File: config.mk
export PLATFORM = ihp-sg13g2
export DESIGN_NAME = coilgun_core_flat
export DESIGN_NICKNAME = d
export VERILOG_FILES = /design/src/rtl/coilgun_core_pkg.sv /design/src/rtl/coilgun_core_if.sv /design/src/rtl/coilgun_core_edge_det.sv /design/src/rtl/coilgun_core.sv /design/src/flat_wrapper.sv
export SDC_FILE = /design/constraint.sdc
export NUM_CORES = 1
export LEC_CHECK = 0
export BUFFER_PORTS_ARGS = -buffer_cell sg13g2_buf_2
export CAP_MARGIN = 20
export CELL_PAD_IN_SITES_DETAIL_PLACEMENT = 1
export CELL_PAD_IN_SITES_GLOBAL_PLACEMENT = 1
export CORE_AREA = 22 22 178 135
export CTS_BUF_LIST = sg13g2_buf_2 sg13g2_buf_4 sg13g2_buf_8
export DETAILED_ROUTE_END_ITERATION = 6
export DIE_AREA = 0 0 200 157
export PLACE_DENSITY_LB_ADDON = 0.1
export SLEW_MARGIN = 20
export SYNTH_ARGS = -nofsm -noshare
export SYNTH_HDL_FRONTEND = slang
export SYNTH_HIERARCHICAL = 1
export SYNTH_SLANG_ARGS = --single-unit
File: constraint.sdc
create_clock -name clk -period 2.2 [get_ports clk]
set_input_delay 0.33 -clock clk [delete_from_list [all_inputs] [get_ports clk]]
set_output_delay 0.33 -clock clk [all_outputs]
set_load 0.03 [all_outputs]
File: src/rtl/coilgun_core_pkg.sv
// Shared types and constants for the coilgun firing controller.
package cg_core_pkg;

    localparam int CW = 24;
    localparam logic [CW-1:0] ACC_MAX = {CW{1'b1}};

    typedef enum logic [1:0] {
        IDLE,
        DELAY,
        FIRE,
        LOCK
    } state_e;

    // Phase counter stops at the all-ones value instead of wrapping.
    function automatic logic [CW-1:0] sat_inc(input logic [CW-1:0] v);
        return (v == ACC_MAX) ? v : v + 1'b1;
    endfunction

endpackage

File: src/rtl/coilgun_core_if.sv
// Trigger/sensor/config inputs and coil-driver outputs of one coilgun stage.
interface coilgun_core_if import cg_core_pkg::*; ();

    logic          I_TRIG;
    logic          I_GATE;
    logic [CW-1:0] I_LMT;
    logic [CW-1:0] I_DLY;
    logic          I_OE;
    logic          I_EN;
    logic          I_DDS;
    logic          I_LDS;
    logic          I_LEN;
    logic          O_EXT;
    logic          O_SOE;
    logic          O_RTE;
    logic [CW-1:0] O_ACC;

    modport master (
        output I_TRIG, I_GATE, I_LMT, I_DLY, I_OE, I_EN, I_DDS, I_LDS, I_LEN,
        input  O_EXT, O_SOE, O_RTE, O_ACC
    );

    modport slave (
        input  I_TRIG, I_GATE, I_LMT, I_DLY, I_OE, I_EN, I_DDS, I_LDS, I_LEN,
        output O_EXT, O_SOE, O_RTE, O_ACC
    );

endinterface

File: src/rtl/coilgun_core_edge_det.sv
// One-cycle history register with combinational rise/fall detection.
module cg_edge_det #(
    parameter logic RST_VAL = 1'b0
) (
    input  logic clk,
    input  logic rst,
    input  logic d,
    output logic rise,
    output logic fall
);

    logic q;

    always_ff @(posedge clk) begin
        if (rst) q <= RST_VAL;
        else     q <= d;
    end

    assign rise = d & ~q;
    assign fall = ~d & q;

endmodule

File: src/rtl/coilgun_core.sv
// Single-stage coilgun controller: arm on trigger edge, delay, fire window,
// chain pulse, then lock out until the trigger is released.
module coilgun_core import cg_core_pkg::*; (
    input  logic          clk,
    input  logic          I_RST,
    coilgun_core_if.slave bus
);

    state_e        state, state_n;
    logic [CW-1:0] acc, acc_n;
    logic          ext_q, ext_n;
    logic          trig_rise, gate_rise, gate_fall;
    logic [CW-1:0] lim_last;
    logic          lim_end, dly_end, fire_end;

    // Trigger history resets high so a trigger held through reset cannot fire.
    cg_edge_det #(.RST_VAL(1'b1)) u_trig_edge (
        .clk (clk),
        .rst (I_RST),
        .d   (bus.I_TRIG),
        .rise(trig_rise),
        .fall()
    );

    cg_edge_det #(.RST_VAL(1'b0)) u_gate_edge (
        .clk (clk),
        .rst (I_RST),
        .d   (bus.I_GATE),
        .rise(gate_rise),
        .fall(gate_fall)
    );

    assign lim_last = (bus.I_LMT == '0) ? '0 : bus.I_LMT - 1'b1;
    assign lim_end  = (acc == lim_last);
    assign dly_end  = (acc == bus.I_DLY - 1'b1);
    assign fire_end = bus.I_LDS ? lim_end : (gate_fall | (bus.I_LEN & lim_end));

    always_ff @(posedge clk) begin
        if (I_RST) begin
            state <= IDLE;
            acc   <= '0;
            ext_q <= 1'b0;
        end else begin
            state <= state_n;
            acc   <= acc_n;
            ext_q <= ext_n;
        end
    end

    // The counter clears on every phase change, so only "stay" paths count.
    always_comb begin
        state_n = state;
        acc_n   = '0;
        ext_n   = 1'b0;
        case (state)
            IDLE: begin
                if (trig_rise)
                    state_n = (bus.I_DDS && bus.I_DLY == '0) ? FIRE : DELAY;
            end
            DELAY: begin
                if (bus.I_DDS ? dly_end : gate_rise) state_n = FIRE;
                else                                  acc_n   = sat_inc(acc);
            end
            FIRE: begin
                if (fire_end) begin
                    state_n = LOCK;
                    ext_n   = 1'b1;
                end else begin
                    acc_n = sat_inc(acc);
                end
            end
            LOCK: begin
                if (!bus.I_TRIG) state_n = IDLE;
            end
            default: state_n = IDLE;
        endcase
        if (!bus.I_EN) begin
            state_n = IDLE;
            acc_n   = '0;
            ext_n   = 1'b0;
        end
    end

    assign bus.O_SOE = (state == FIRE) & bus.I_OE & bus.I_EN;
    assign bus.O_RTE = (state == IDLE) & bus.I_EN & ~bus.I_TRIG;
    assign bus.O_EXT = ext_q;
    assign bus.O_ACC = acc;

endmodule

File: src/flat_wrapper.sv
// flat-port wrapper written by rule: the top's interface ports become plain ports
module coilgun_core_flat import cg_core_pkg::*;
  (clk, I_RST, bus_I_TRIG, bus_I_GATE, bus_I_LMT, bus_I_DLY, bus_I_OE, bus_I_EN, bus_I_DDS, bus_I_LDS, bus_I_LEN, bus_O_EXT, bus_O_SOE, bus_O_RTE, bus_O_ACC);
  coilgun_core_if bus_i ();
  input  logic clk;
  input  logic I_RST;
  input wire logic [$bits(bus_i.I_TRIG)-1:0] bus_I_TRIG;
  input wire logic [$bits(bus_i.I_GATE)-1:0] bus_I_GATE;
  input wire logic [$bits(bus_i.I_LMT)-1:0] bus_I_LMT;
  input wire logic [$bits(bus_i.I_DLY)-1:0] bus_I_DLY;
  input wire logic [$bits(bus_i.I_OE)-1:0] bus_I_OE;
  input wire logic [$bits(bus_i.I_EN)-1:0] bus_I_EN;
  input wire logic [$bits(bus_i.I_DDS)-1:0] bus_I_DDS;
  input wire logic [$bits(bus_i.I_LDS)-1:0] bus_I_LDS;
  input wire logic [$bits(bus_i.I_LEN)-1:0] bus_I_LEN;
  output wire logic [$bits(bus_i.O_EXT)-1:0] bus_O_EXT;
  output wire logic [$bits(bus_i.O_SOE)-1:0] bus_O_SOE;
  output wire logic [$bits(bus_i.O_RTE)-1:0] bus_O_RTE;
  output wire logic [$bits(bus_i.O_ACC)-1:0] bus_O_ACC;
  assign bus_i.I_TRIG = bus_I_TRIG;
  assign bus_i.I_GATE = bus_I_GATE;
  assign bus_i.I_LMT = bus_I_LMT;
  assign bus_i.I_DLY = bus_I_DLY;
  assign bus_i.I_OE = bus_I_OE;
  assign bus_i.I_EN = bus_I_EN;
  assign bus_i.I_DDS = bus_I_DDS;
  assign bus_i.I_LDS = bus_I_LDS;
  assign bus_i.I_LEN = bus_I_LEN;
  assign bus_O_EXT = bus_i.O_EXT;
  assign bus_O_SOE = bus_i.O_SOE;
  assign bus_O_RTE = bus_i.O_RTE;
  assign bus_O_ACC = bus_i.O_ACC;
  coilgun_core u_core (.clk(clk), .I_RST(I_RST), .bus(bus_i));
endmodule
## Yosys cells after proc, flatten, opt, wreduce, memory -nomap -nowiden

Cells that the tools add are included.

- Bits in registers: 29
- Output and inout port bits: 27
- Input port bits: 57
- Logic and storage cells: 54

- Mux-type cells: 14
- Add/sub/neg operators: 3
- Reductions and logical operators: 7
- Eq/ne operators: 10
- Bitwise operators: 15

Operators by type and width:

| kind | number |
|---|---|
| $mux W24 | 4 |
| $eq A24 B24 Y1 | 2 |
| $logic_not A24 Y1 | 2 |
| $pmux W24 S2 | 1 |
| $sub A24 B1 Y24 const B | 2 |
| $add A24 B1 Y24 const B | 1 |
| $eq A24 B24 Y1 const B | 1 |
| $mux W2 | 5 |
| $and A1 B1 Y1 | 8 |
| $pmux W2 S4 | 1 |
| $ne A2 B1 Y1 const B | 3 |
| $not A1 Y1 | 6 |
| $eq A2 B2 Y1 const B | 2 |
| $reduce_and A4 Y1 | 1 |
| $mux W1 | 3 |
| $reduce_or A3 Y1 | 1 |
| $eq A2 B1 Y1 const B | 1 |
| $logic_not A2 Y1 | 1 |
| $ne A2 B2 Y1 const B | 1 |
| $reduce_or A2 Y1 | 1 |
| $logic_and A1 B1 Y1 | 1 |
| $or A1 B1 Y1 | 1 |

## Depth between registers and ports, before layout

Gate-level depths: netlist of run 1.

- Depth after elaboration: 8
- Gate-level depth with buffers: 14
- Gate-level depth less buffers: 9

## Modules after synthesis

Netlist of run 1, hierarchy kept.

By module, submodules not included:

| module | times used | cells an instance | seq. area each (um^2) | area an instance (um^2) |
|---|---|---|---|---|
| coilgun_core | 1 | 516 | 1322.7 | 6528.7 |
| cg_edge_det (u_core.u_gate_edge) | 1 | 5 | 49.0 | 94.3 |
| cg_edge_det (u_core.u_trig_edge) | 1 | 5 | 49.0 | 83.5 |

## Worst setup path after synthesis of run 1

OpenSTA, ideal clock, no wires.

- Kind: input to register
- From: in bus_I_LMT[10]
- To: reg u_core.acc[10], in the netlist u_core/bus.O_ACC[10]
- Path buffers: 5
- Cell stages on the path: 14
- Slack: 69 ps
- Data arrival time: 2000 ps
- Library setup time: 131 ps
- Required time: 2069 ps
- Cells stage by stage: buf_1 or4_1 buf_1 nor4_1 and2_1 buf_1 a221oi_1 a21o_1 nor4_2 nand4_1 nand4_1 buf_8 buf_16 a22oi_1

- Word-level cells in the longest chain between the ends: 8
- Elaborated cells on any way between the ends: 9
- Those cells by class: 1 x add/sub; 1 x eq/ne; 4 x mux; 2 x bitwise; 1 x reduce/logical

RTL lines:

| what | RTL line | source |
|---|---|---|
| from (decl) | flat_wrapper.sv:9 | `input wire logic [$bits(bus_i.I_LMT)-1:0] bus_I_LMT;` |
| $sub A24 B1 Y24 or $logic_not A24 Y1 (tied branches) | coilgun_core.sv:33 | `assign lim_last = (bus.I_LMT == '0) ? '0 : bus.I_LMT - 1'b1;` |
| $mux W24 (*) | coilgun_core.sv:33 |  |
| $eq A24 B24 Y1 (*) | coilgun_core.sv:34 | `assign lim_end = (acc == lim_last);` |
| $and A1 B1 Y1 | coilgun_core.sv:36 | `assign fire_end = bus.I_LDS ? lim_end : (gate_fall \| (bus.I_LEN & lim_end));` |
| $or A1 B1 Y1 | coilgun_core.sv:36 |  |
| $mux W1 (*) | coilgun_core.sv:36 |  |
| $mux W24 (*) | coilgun_core.sv:65 | `if (fire_end) begin` |
| $pmux W24 S2 (*) | coilgun_core.sv:55 | `case (state)` |
| to (signal assigned) | coilgun_core.sv:45 | `acc <= acc_n;` |
| to (decl) | coilgun_core.sv:10 | `logic [CW-1:0] acc, acc_n;` |

Mark *: on every way between the ends. The rest lies on a longest branch, timed or not.
A chain may end at the register's enable or synchronous reset.

## Worst setup path after layout of run 1

- From: in bus_I_LMT[10]
- To: reg u_core.acc[16], in the netlist u_core/bus.O_ACC[16]

Same word-level chain as after synthesis.

==> results of run 1 <==
==> power by group through the flow <==
stage / combinational [mW] / sequential [mW] / clock (mW)
after CTS: 0.191 / 0.716 / 0.473
after global routing: 0.222 / 0.716 / 0.497
after detailed placement: 0.191 / 0.722 / 0
final: 0.201 / 0.717 / 0.468
after floorplan: 0.108 / 0.722 / 0
after global placement: 0.184 / 0.722 / 0
==> critical path, delay by kind of cell <==
kind,cells,cell delay (ns)
buffers and inverters,5,0.51
and+or+nand+nor,7,1.10
AOI/OAI and AO/OA,2,0.29
==> final cells by class <==
type,count,area (um^2)
flip-flops and latches,29,1420
clock buffers,9,212
repair buffers,181,1630
inverters,21,114
tie cells,29,210
fillers,1287,8850
multi-input cells,417,4590
clock inverters,3,16.3
==> final timing paths <==
path                             startpoint  slack [ns]                         endpoint  cells past startpoint
max                           bus_I_LMT[10]        0.01  u_core/bus.O_ACC[16]$_SDFF_PP0_                     14
max reg2reg  u_core/bus.O_ACC[0]$_SDFF_PP0_        0.14  u_core/bus.O_ACC[11]$_SDFF_PP0_                     10
min reg2reg    u_core/state[1]$_SDFFE_PP0P_        0.40     u_core/state[1]$_SDFFE_PP0P_                      2
min                                   I_RST        0.31  u_core/u_gate_edge/q$_SDFF_PP0_                      2
==> layer usage <==
| metal | track usage (%) | part of all wire (%) |
|---|---|---|
| Metal5 | 0 | 0 |
| Metal4 | 0 | 1.7 |
| Metal3 | 15.0 | 47 |
| Metal2 | 20.6 | 51 |
==> sequential cells by signal (all words and copies together) (netlist names) <==
| register | count |
|---|---|
| u_core/u_gate_edge/q | 1 |
| u_core/bus.O_EXT | 1 |
| u_core/u_trig_edge/q | 1 |
| u_core/bus.O_ACC | 24 |
| u_core/state | 2 |
==> cells in the final DEF, fill, tap and decap left out, types with 18 or more instances in the layout <==
master / n
xnor2_1: 33
inv_1: 24
buf_2: 91
nand2_1: 32
o21ai_1: 27
nor2b_1: 24
nor4_1: 19
buf_1: 80
nor3_1: 18
xor2_1: 19
nand3_1: 22
a22oi_1: 34
a21oi_1: 20
nor2_1: 28
dfrbpq_1: 29
tiehi: 29
==> timing repair <==
action	4_1_cts	5_1_grt
setup buffers	2	8
pin swaps	1	19
setup endpoints to repair	21	26
gates resized for setup	0	11
hold buffers	0	0
==> flow_metrics.env, run 1 <==
export IMPL_slew_headroom_pct=87.1
export IMPL_final_max_slew_viol_count=0
export IMPL_p_leak_nw=521
export IMPL_finalWeightedCongestion=0.507
export IMPL_grt_ovfl_total=0
export IMPL_maxCapViolations=0
export IMPL_num_rows=29
export IMPL_drive_gt1_share_pct=17.9
export IMPL_hold_violations=0
export IMPL_clockBufferDepth=2
export IMPL_postSynthCellCount=525
export IMPL_crit_arrival_ns=2.23
export IMPL_power_share_switching_pct=19.7
export IMPL_grt_pass1_wl_um=31300
export IMPL_tightest_slew_ns=0.323
export IMPL_clockRootBuffer="buf_8"
export IMPL_syn_area_per_cell_um2=12.8
export IMPL_cp_max_fo=8
export IMPL_cp_slowest_stage_delay_ns=0.24
export IMPL_grt_start_max_net_pins=9
export IMPL_fin_nets=745
export IMPL_vdd_drop_max_v=0.00966
export IMPL_internal_power_mw=1.11
export IMPL_clock_latency_ns=0.17
export IMPL_fin_tns_setup_ns=0
export IMPL_cts_sinks=29
export IMPL_wl_um=20600
export IMPL_dpl_cell_area_um2=7800
export IMPL_grt_use_total_pct=8.74
export IMPL_syn_to_final_growth_pct=22.3
export IMPL_drv_fanout=0
export IMPL_dr_pass1_iters=4
export IMPL_final_setup_worst_slack_ns=0.0108
export IMPL_crit_slowest_cell="nor3_2"
export IMPL_max_freq_mhz=457
export IMPL_dp_cells=668
export IMPL_wl_metal4_um=342
export IMPL_core_region_area_um2=17000
export IMPL_rsz0062_at_grt="yes"
export IMPL_power_mw=1.39
export IMPL_hold_class="input pin to flop"
export IMPL_io_buffer_count=83
export IMPL_yosysWarnings=6
export IMPL_cts_tree="built"
export IMPL_setup_viol=0
export IMPL_die_y_um=157
export IMPL_htreeDepth=3
export IMPL_cp_cell_sequence="buf_2 -> or4_1 -> buf_2 -> nor3_2 -> nand2_1 -> a221oi_1 -> nand4_1 -> nor4_2 -> nand4_1 -> buf_2 -> nand4_1 -> buf_2 -> buf_8 -> a22oi_1"
export IMPL_status="complete, no violations"
export IMPL_viasPerCell=6.14
export IMPL_fin_skew_ns=0.00385
export IMPL_antenna_diode_count=0
export IMPL_path_class="input pin to flop"
export IMPL_fin_area_um2=8200
export IMPL_dieArea_um2=31400
export IMPL_start_util_pct=39.3
export IMPL_place_ws_ns=-0.225
export IMPL_fin_crit_sh_pct=99.5
export IMPL_die_w_um=200
export IMPL_hold_slack_ns=0.305
export IMPL_synth_area_um2=6700
export IMPL_startpoint_type="input pin"
export IMPL_grt_pass1_vias=4502
export IMPL_boundaryPins=84
export IMPL_seqPwrFrac_pct=51.7
export IMPL_power_switching_mw=0.274
export IMPL_fin_cells=689
export IMPL_drt_iter0_markers=220
export IMPL_clk_pin_slew_ns=0.03
export IMPL_comb_power_share_pct=14.5
export IMPL_grt_antenna_before_repair=0
export IMPL_final_util_pct=48.1
export IMPL_cts_made_buffers=9
export IMPL_wl_metal3_um=9800
export IMPL_crit_path_frequent_cell="buf_2"
export IMPL_finalCriticalPeriod_ns=2.19
export IMPL_ant_nets=0
export IMPL_required_ns=2.24
export IMPL_endpoint_kind="flop"
export IMPL_vias=4233
export IMPL_wl_metal2_um=10500
export IMPL_hpwl_um=17600
export IMPL_drc=0
export IMPL_power_density_nw_per_um2=169
export IMPL_wl_per_cell_um=29.9
export IMPL_n_tap_cell=0
export IMPL_clockPowerShare_pct=33.8
No activity file was read; power rests on OpenSTA's default activity.
==> run 2, diff against run 1 <==
--- a/config.mk
+++ b/config.mk
@@ -14,6 +14,7 @@
 export DETAILED_ROUTE_END_ITERATION = 6
 export DIE_AREA = 0 0 200 157
 export PLACE_DENSITY_LB_ADDON = 0.1
+export REMOVE_ABC_BUFFERS = 1
 export SLEW_MARGIN = 20
 export SYNTH_ARGS = -nofsm -noshare
 export SYNTH_HDL_FRONTEND = slang
==> flow_metrics.env, run 2 (synthesized netlist as in run 1, its figures left out) <==
export IMPL_n_tap_cell=0
export IMPL_num_rows=29
export IMPL_power_density_nw_per_um2=169
export IMPL_final_cell_mix="92 x buf_2, 83 x buf_1, 34 x a22oi_1"
export IMPL_clock_latency_ns=0.17
export IMPL_start_util_pct=39.3
export IMPL_finalCriticalPeriod_ns=2.10
export IMPL_grt_pass1_wl_um=31300
export IMPL_hold_buffers=0
export IMPL_startpoint_type="input pin"
export IMPL_cts_sinks=29
export IMPL_cts_tree="built"
export IMPL_crit_slowest_cell="or4_1"
export IMPL_fin_crit_sh_pct=95.3
export IMPL_crit_arrival_ns=2.13
export IMPL_status="complete, no violations"
export IMPL_hold_violations=0
export IMPL_maxCapViolations=0
export IMPL_largest_register_ffs=24
export IMPL_dr_pass1_iters=4
export IMPL_boundaryPins=84
export IMPL_drc=0
export IMPL_io_buffer_count=83
export IMPL_dp_cells=674
export IMPL_final_common_cell="buf_2"
export IMPL_finalWeightedCongestion=0.523
export IMPL_vias=4234
export IMPL_fin_tns_setup_ns=0
export IMPL_final_max_slew_viol_count=0
export IMPL_wl_um=20200
export IMPL_required_ns=2.23
export IMPL_power_mw=1.39
export IMPL_clk_pin_slew_ns=0.03
export IMPL_syn_to_final_growth_pct=22.3
export IMPL_htreeDepth=3
export IMPL_p_leak_nw=517
export IMPL_setup_viol=0
export IMPL_cts_made_buffers=9
export IMPL_slew_headroom_pct=90.3
export IMPL_drv_fanout=0
export IMPL_ant_nets=0
export IMPL_die_y_um=157
export IMPL_core_region_area_um2=17000
export IMPL_cp_slowest_stage_delay_ns=0.25
export IMPL_drt_iter0_markers=224
export IMPL_fin_cells=692
export IMPL_cp_buffers_inverters=5
export IMPL_grt_pass1_vias=4585
export IMPL_grt_ovfl_total=0
export IMPL_dieArea_um2=31400
export IMPL_endpoint_kind="flop"
export IMPL_grt_start_max_net_pins=9
export IMPL_wl_per_cell_um=29.1
export IMPL_vdd_drop_max_v=0.0107
export IMPL_die_w_um=200
export IMPL_final_util_pct=48.0
export IMPL_path_class="input pin to flop"
export IMPL_place_ws_ns=-0.112
export IMPL_clockBufferDepth=2
export IMPL_clockRootBuffer="buf_8"
export IMPL_crit_family="simple AND/OR/NAND/NOR gates"
export IMPL_hold_class="input pin to flop"
export IMPL_final_setup_worst_slack_ns=0.103
export IMPL_antenna_diode_count=0
export IMPL_grt_use_total_pct=8.74
export IMPL_fin_skew_ns=0.00408
export IMPL_hpwl_um=17300
export IMPL_grt_antenna_before_repair=0
export IMPL_max_freq_mhz=477
export IMPL_fin_nets=748
export IMPL_cp_cell_sequence="buf_2 -> or4_1 -> nor4_2 -> buf_2 -> and2_1 -> buf_1 -> or2_1 -> a22oi_1 -> and4_1 -> nand4_1 -> nand4_1 -> buf_4 -> buf_8 -> a22oi_1"
export IMPL_viasPerCell=6.12
export IMPL_drive_gt1_share_pct=18.5
export IMPL_tightest_slew_ns=0.244
export IMPL_cp_max_fo=8
## run 2: through the flow
step,hold WS (ns),instance area (um^2)
after floorplan,0.331,6320
after global placement,0.374,7850
after detailed placement,0.385,7850
after CTS,0.304,8080
after global routing,0.312,8190
final,0.308,8190
## run 2: area by class of cell
class,instances,area (um^2)
multi-input cells,417,4630
clock inverters,3,16.3
repair buffers,184,1590
tie cells,29,210
flip-flops and latches,29,1420
fillers,1306,8860
inverters,21,114
clock buffers,9,212
## run 2: final timing paths
check | start | end | slack [ns] | depth (start not counted)
worst max-delay path | bus_I_LMT[11] | u_core/bus.O_ACC[3]$_SDFF_PP0_ | 0.10 | 14
worst min-delay path | I_RST | u_core/u_gate_edge/q$_SDFF_PP0_ | 0.31 | 2
worst max register to register | u_core/bus.O_ACC[0]$_SDFF_PP0_ | u_core/bus.O_ACC[12]$_SDFF_PP0_ | 0.16 | 10
worst min register to register | u_core/state[1]$_SDFFE_PP0P_ | u_core/state[1]$_SDFFE_PP0P_ | 0.39 | 2
## run 2: repair_timing
action / in CTS / in global routing
setup buffers: 0 / 7
endpoints found under the setup margin: 0 / 26
gates resized for setup: 0 / 9
## run 2: power by group
group | switching (mW) | internal, mW | total (mW)
Sequential | 0.00104 | 0.716 | 0.717
Clock | 0.166 | 0.303 | 0.470
Combinational | 0.111 | 0.0879 | 0.199
Total | 0.278 | 1.11 | 1.39
## run 2: routing by layer
metal | GRT usage [%] | up-vias | routed length [um] | part of all wire, %
Metal1 | - | 2190 | - | -
Metal2 | 20.8 | 1986 | 10400 | 52
Metal3 | 14.8 | 58 | 9450 | 47
Metal4 | 0.0581 | 0 | 292 | 1.4
Metal5 | 0 | - | 0 | 0
==> run 3, diff against run 2 <==
==> constraint.sdc (replaced) <==
create_clock -name clk -period 1.8 [get_ports clk]
set_input_delay 0.27 -clock clk [delete_from_list [all_inputs] [get_ports clk]]
set_output_delay 0.27 -clock clk [all_outputs]
set_load 0.02 [all_outputs]
==> flow_metrics.env, run 3 (synthesized netlist as in run 1, its figures left out) <==
export IMPL_fin_nets=833
export IMPL_grt_antenna_before_repair=0
export IMPL_vdd_drop_max_v=0.00547
export IMPL_clockRootBuffer="buf_8"
export IMPL_p_leak_nw=457
export IMPL_grt_start_max_net_pins=9
export IMPL_grt_ovfl_total=0
export IMPL_dr_pass1_iters=4
export IMPL_power_density_nw_per_um2=191
export IMPL_syn_to_final_growth_pct=35.5
export IMPL_num_rows=29
export IMPL_final_util_pct=53.2
export IMPL_setup_viol=26
export IMPL_slew_headroom_pct=90.2
export IMPL_path_class="input pin to flop"
export IMPL_status="complete, but fails checks"
export IMPL_core_region_area_um2=17000
export IMPL_tightest_slew_ns=0.245
export IMPL_io_buffer_count=83
export IMPL_clockBufferDepth=2
export IMPL_max_freq_mhz=479
export IMPL_power_mw=1.74
export IMPL_wl_um=21700
export IMPL_htreeDepth=3
export IMPL_clock_latency_ns=0.18
export IMPL_hold_slack_ns=0.238
export IMPL_vias=4591
export IMPL_die_w_um=200
export IMPL_drive_gt1_share_pct=20.1
export IMPL_maxCapViolations=0
export IMPL_boundaryPins=84
export IMPL_drt_iter0_markers=273
export IMPL_final_setup_worst_slack_ns=-0.287
export IMPL_start_util_pct=39.3
export IMPL_grt_pass1_wl_um=32800
export IMPL_finalCriticalPeriod_ns=2.09
export IMPL_n_tap_cell=0
export IMPL_final_max_slew_viol_count=0
export IMPL_cts_made_buffers=9
export IMPL_hpwl_um=18000
export IMPL_crit_arrival_ns=2.12
export IMPL_cp_max_fo=8
export IMPL_fin_crit_sh_pct=116
export IMPL_hold_class="input pin to flop"
export IMPL_hold_buffers=0
export IMPL_finalWeightedCongestion=0.524
export IMPL_die_y_um=157
export IMPL_final_cell_mix="141 x buf_1, 105 x buf_2, 34 x a22oi_1"
export IMPL_endpoint_kind="flop"
export IMPL_rsz0062_at_grt="yes"
export IMPL_dieArea_um2=31400
export IMPL_fin_skew_ns=0.00330
export IMPL_hold_violations=0
export IMPL_drc=0
export IMPL_grt_use_total_pct=9.21
export IMPL_drv_fanout=0
export IMPL_ant_nets=0
export IMPL_antenna_diode_count=0
export IMPL_wl_per_cell_um=28.0
export IMPL_required_ns=1.84
export IMPL_violations="negative setup slack"
export IMPL_final_common_cell="buf_1"
export IMPL_largest_register_ffs=24
export IMPL_cts_tree="built"
export IMPL_cts_sinks=29
export IMPL_viasPerCell=5.91
export IMPL_startpoint_type="input pin"
export IMPL_nFillCells=1305
export IMPL_clk_pin_slew_ns=0.03
export IMPL_grt_pass1_vias=4902
## run 3: cell count changes in the layout (fill, tap and decap cells not counted), moves of 2 or more
cell	before	now
buf_1	83	141
buf_2	92	105
buf_8	11	19
buf_4	7	11
buf_16	0	2
nor3_1	16	18
nor3_2	4	2
nor4_1	17	15
nor4_2	7	9
## run 3: worst max-delay path, cell delays in order
cell and delay [ns]:
buf_16 0.06, or4_1 0.22, buf_8 0.10, buf_8 0.07, buf_1 0.06, buf_1 0.06
buf_1 0.06, buf_1 0.06, nor4_1 0.22, a221oi_1 0.14, a21o_1 0.15, nand3_1 0.05
nor4_2 0.05, nand4_1 0.06, nand4_1 0.16, buf_4 0.14, buf_8 0.09, a22oi_1 0.09
## run 3: routing by layer
| layer | global-route usage [%] | wire (um) | up-vias |
|---|---|---|---|
| Metal5 | 0 | 0 | - |
| Metal4 | 0 | 372 | 0 |
| Metal2 | 22.1 | 11500 | 2151 |
| Metal3 | 15.5 | 9880 | 71 |
| Metal1 | - | - | 2369 |
## run 3: report_power, final
group          total (mW)  internal, mW  switching (mW)
clock network       0.581         0.371           0.210
logic               0.279         0.134           0.144
registers           0.876         0.874         0.00122
total                1.74          1.38           0.355
## run 3: path summary, 6_finish.rpt
| path | start | cells past startpoint | end | slack [ns] |
|---|---|---|---|---|
| worst max-delay path | bus_I_LMT[10] | 18 | u_core/bus.O_ACC[3]$_SDFF_PP0_ | -0.29 |
| worst min-delay path | I_RST | 2 | u_core/u_gate_edge/q$_SDFF_PP0_ | 0.24 |
| worst max register to register | u_core/bus.O_ACC[3]$_SDFF_PP0_ | 11 | u_core/bus.O_ACC[3]$_SDFF_PP0_ | -0.02 |
| worst min register to register | u_core/state[1]$_SDFFE_PP0P_ | 2 | u_core/state[1]$_SDFFE_PP0P_ | 0.40 |
## run 3: timing repair
| item | 4_1_cts | 5_1_grt |
|---|---|---|
| pin swaps | 16 | 36 |
| gates resized for setup | 7 | 23 |
| endpoints found under the setup margin | 26 | 27 |
| setup buffers | 13 | 12 |
## run 3: layout make-up
| class | instances | area, um^2 | area share (%) |
|---|---|---|---|
| Multi-Input combinational cell | 417 | 4640 | 51.1 |
| Timing Repair Buffer | 269 | 2460 | 27.1 |
| Sequential cell | 29 | 1420 | 15.7 |
| Clock buffer | 9 | 212 | 2.34 |
| Tie cell | 29 | 210 | 2.32 |
| Inverter | 21 | 114 | 1.26 |
| Clock inverter | 3 | 16.3 | 0.180 |
## run 3: through the flow
stage / instance area [um^2] / TNS, ns / cells / worst slack (ns)
2_1_floorplan: 6320 / -14.14 / 496 / -0.580
3_3_place_gp: 8440 / -9.55 / 743 / -0.394
3_5_place_dp: 8440 / -11.33 / 743 / -0.478
4_1_cts: 8820 / -2.99 / 768 / -0.151
5_1_grt: 9080 / -8.51 / 777 / -0.364
6_report: 9080 / -6.12 / 777 / -0.287
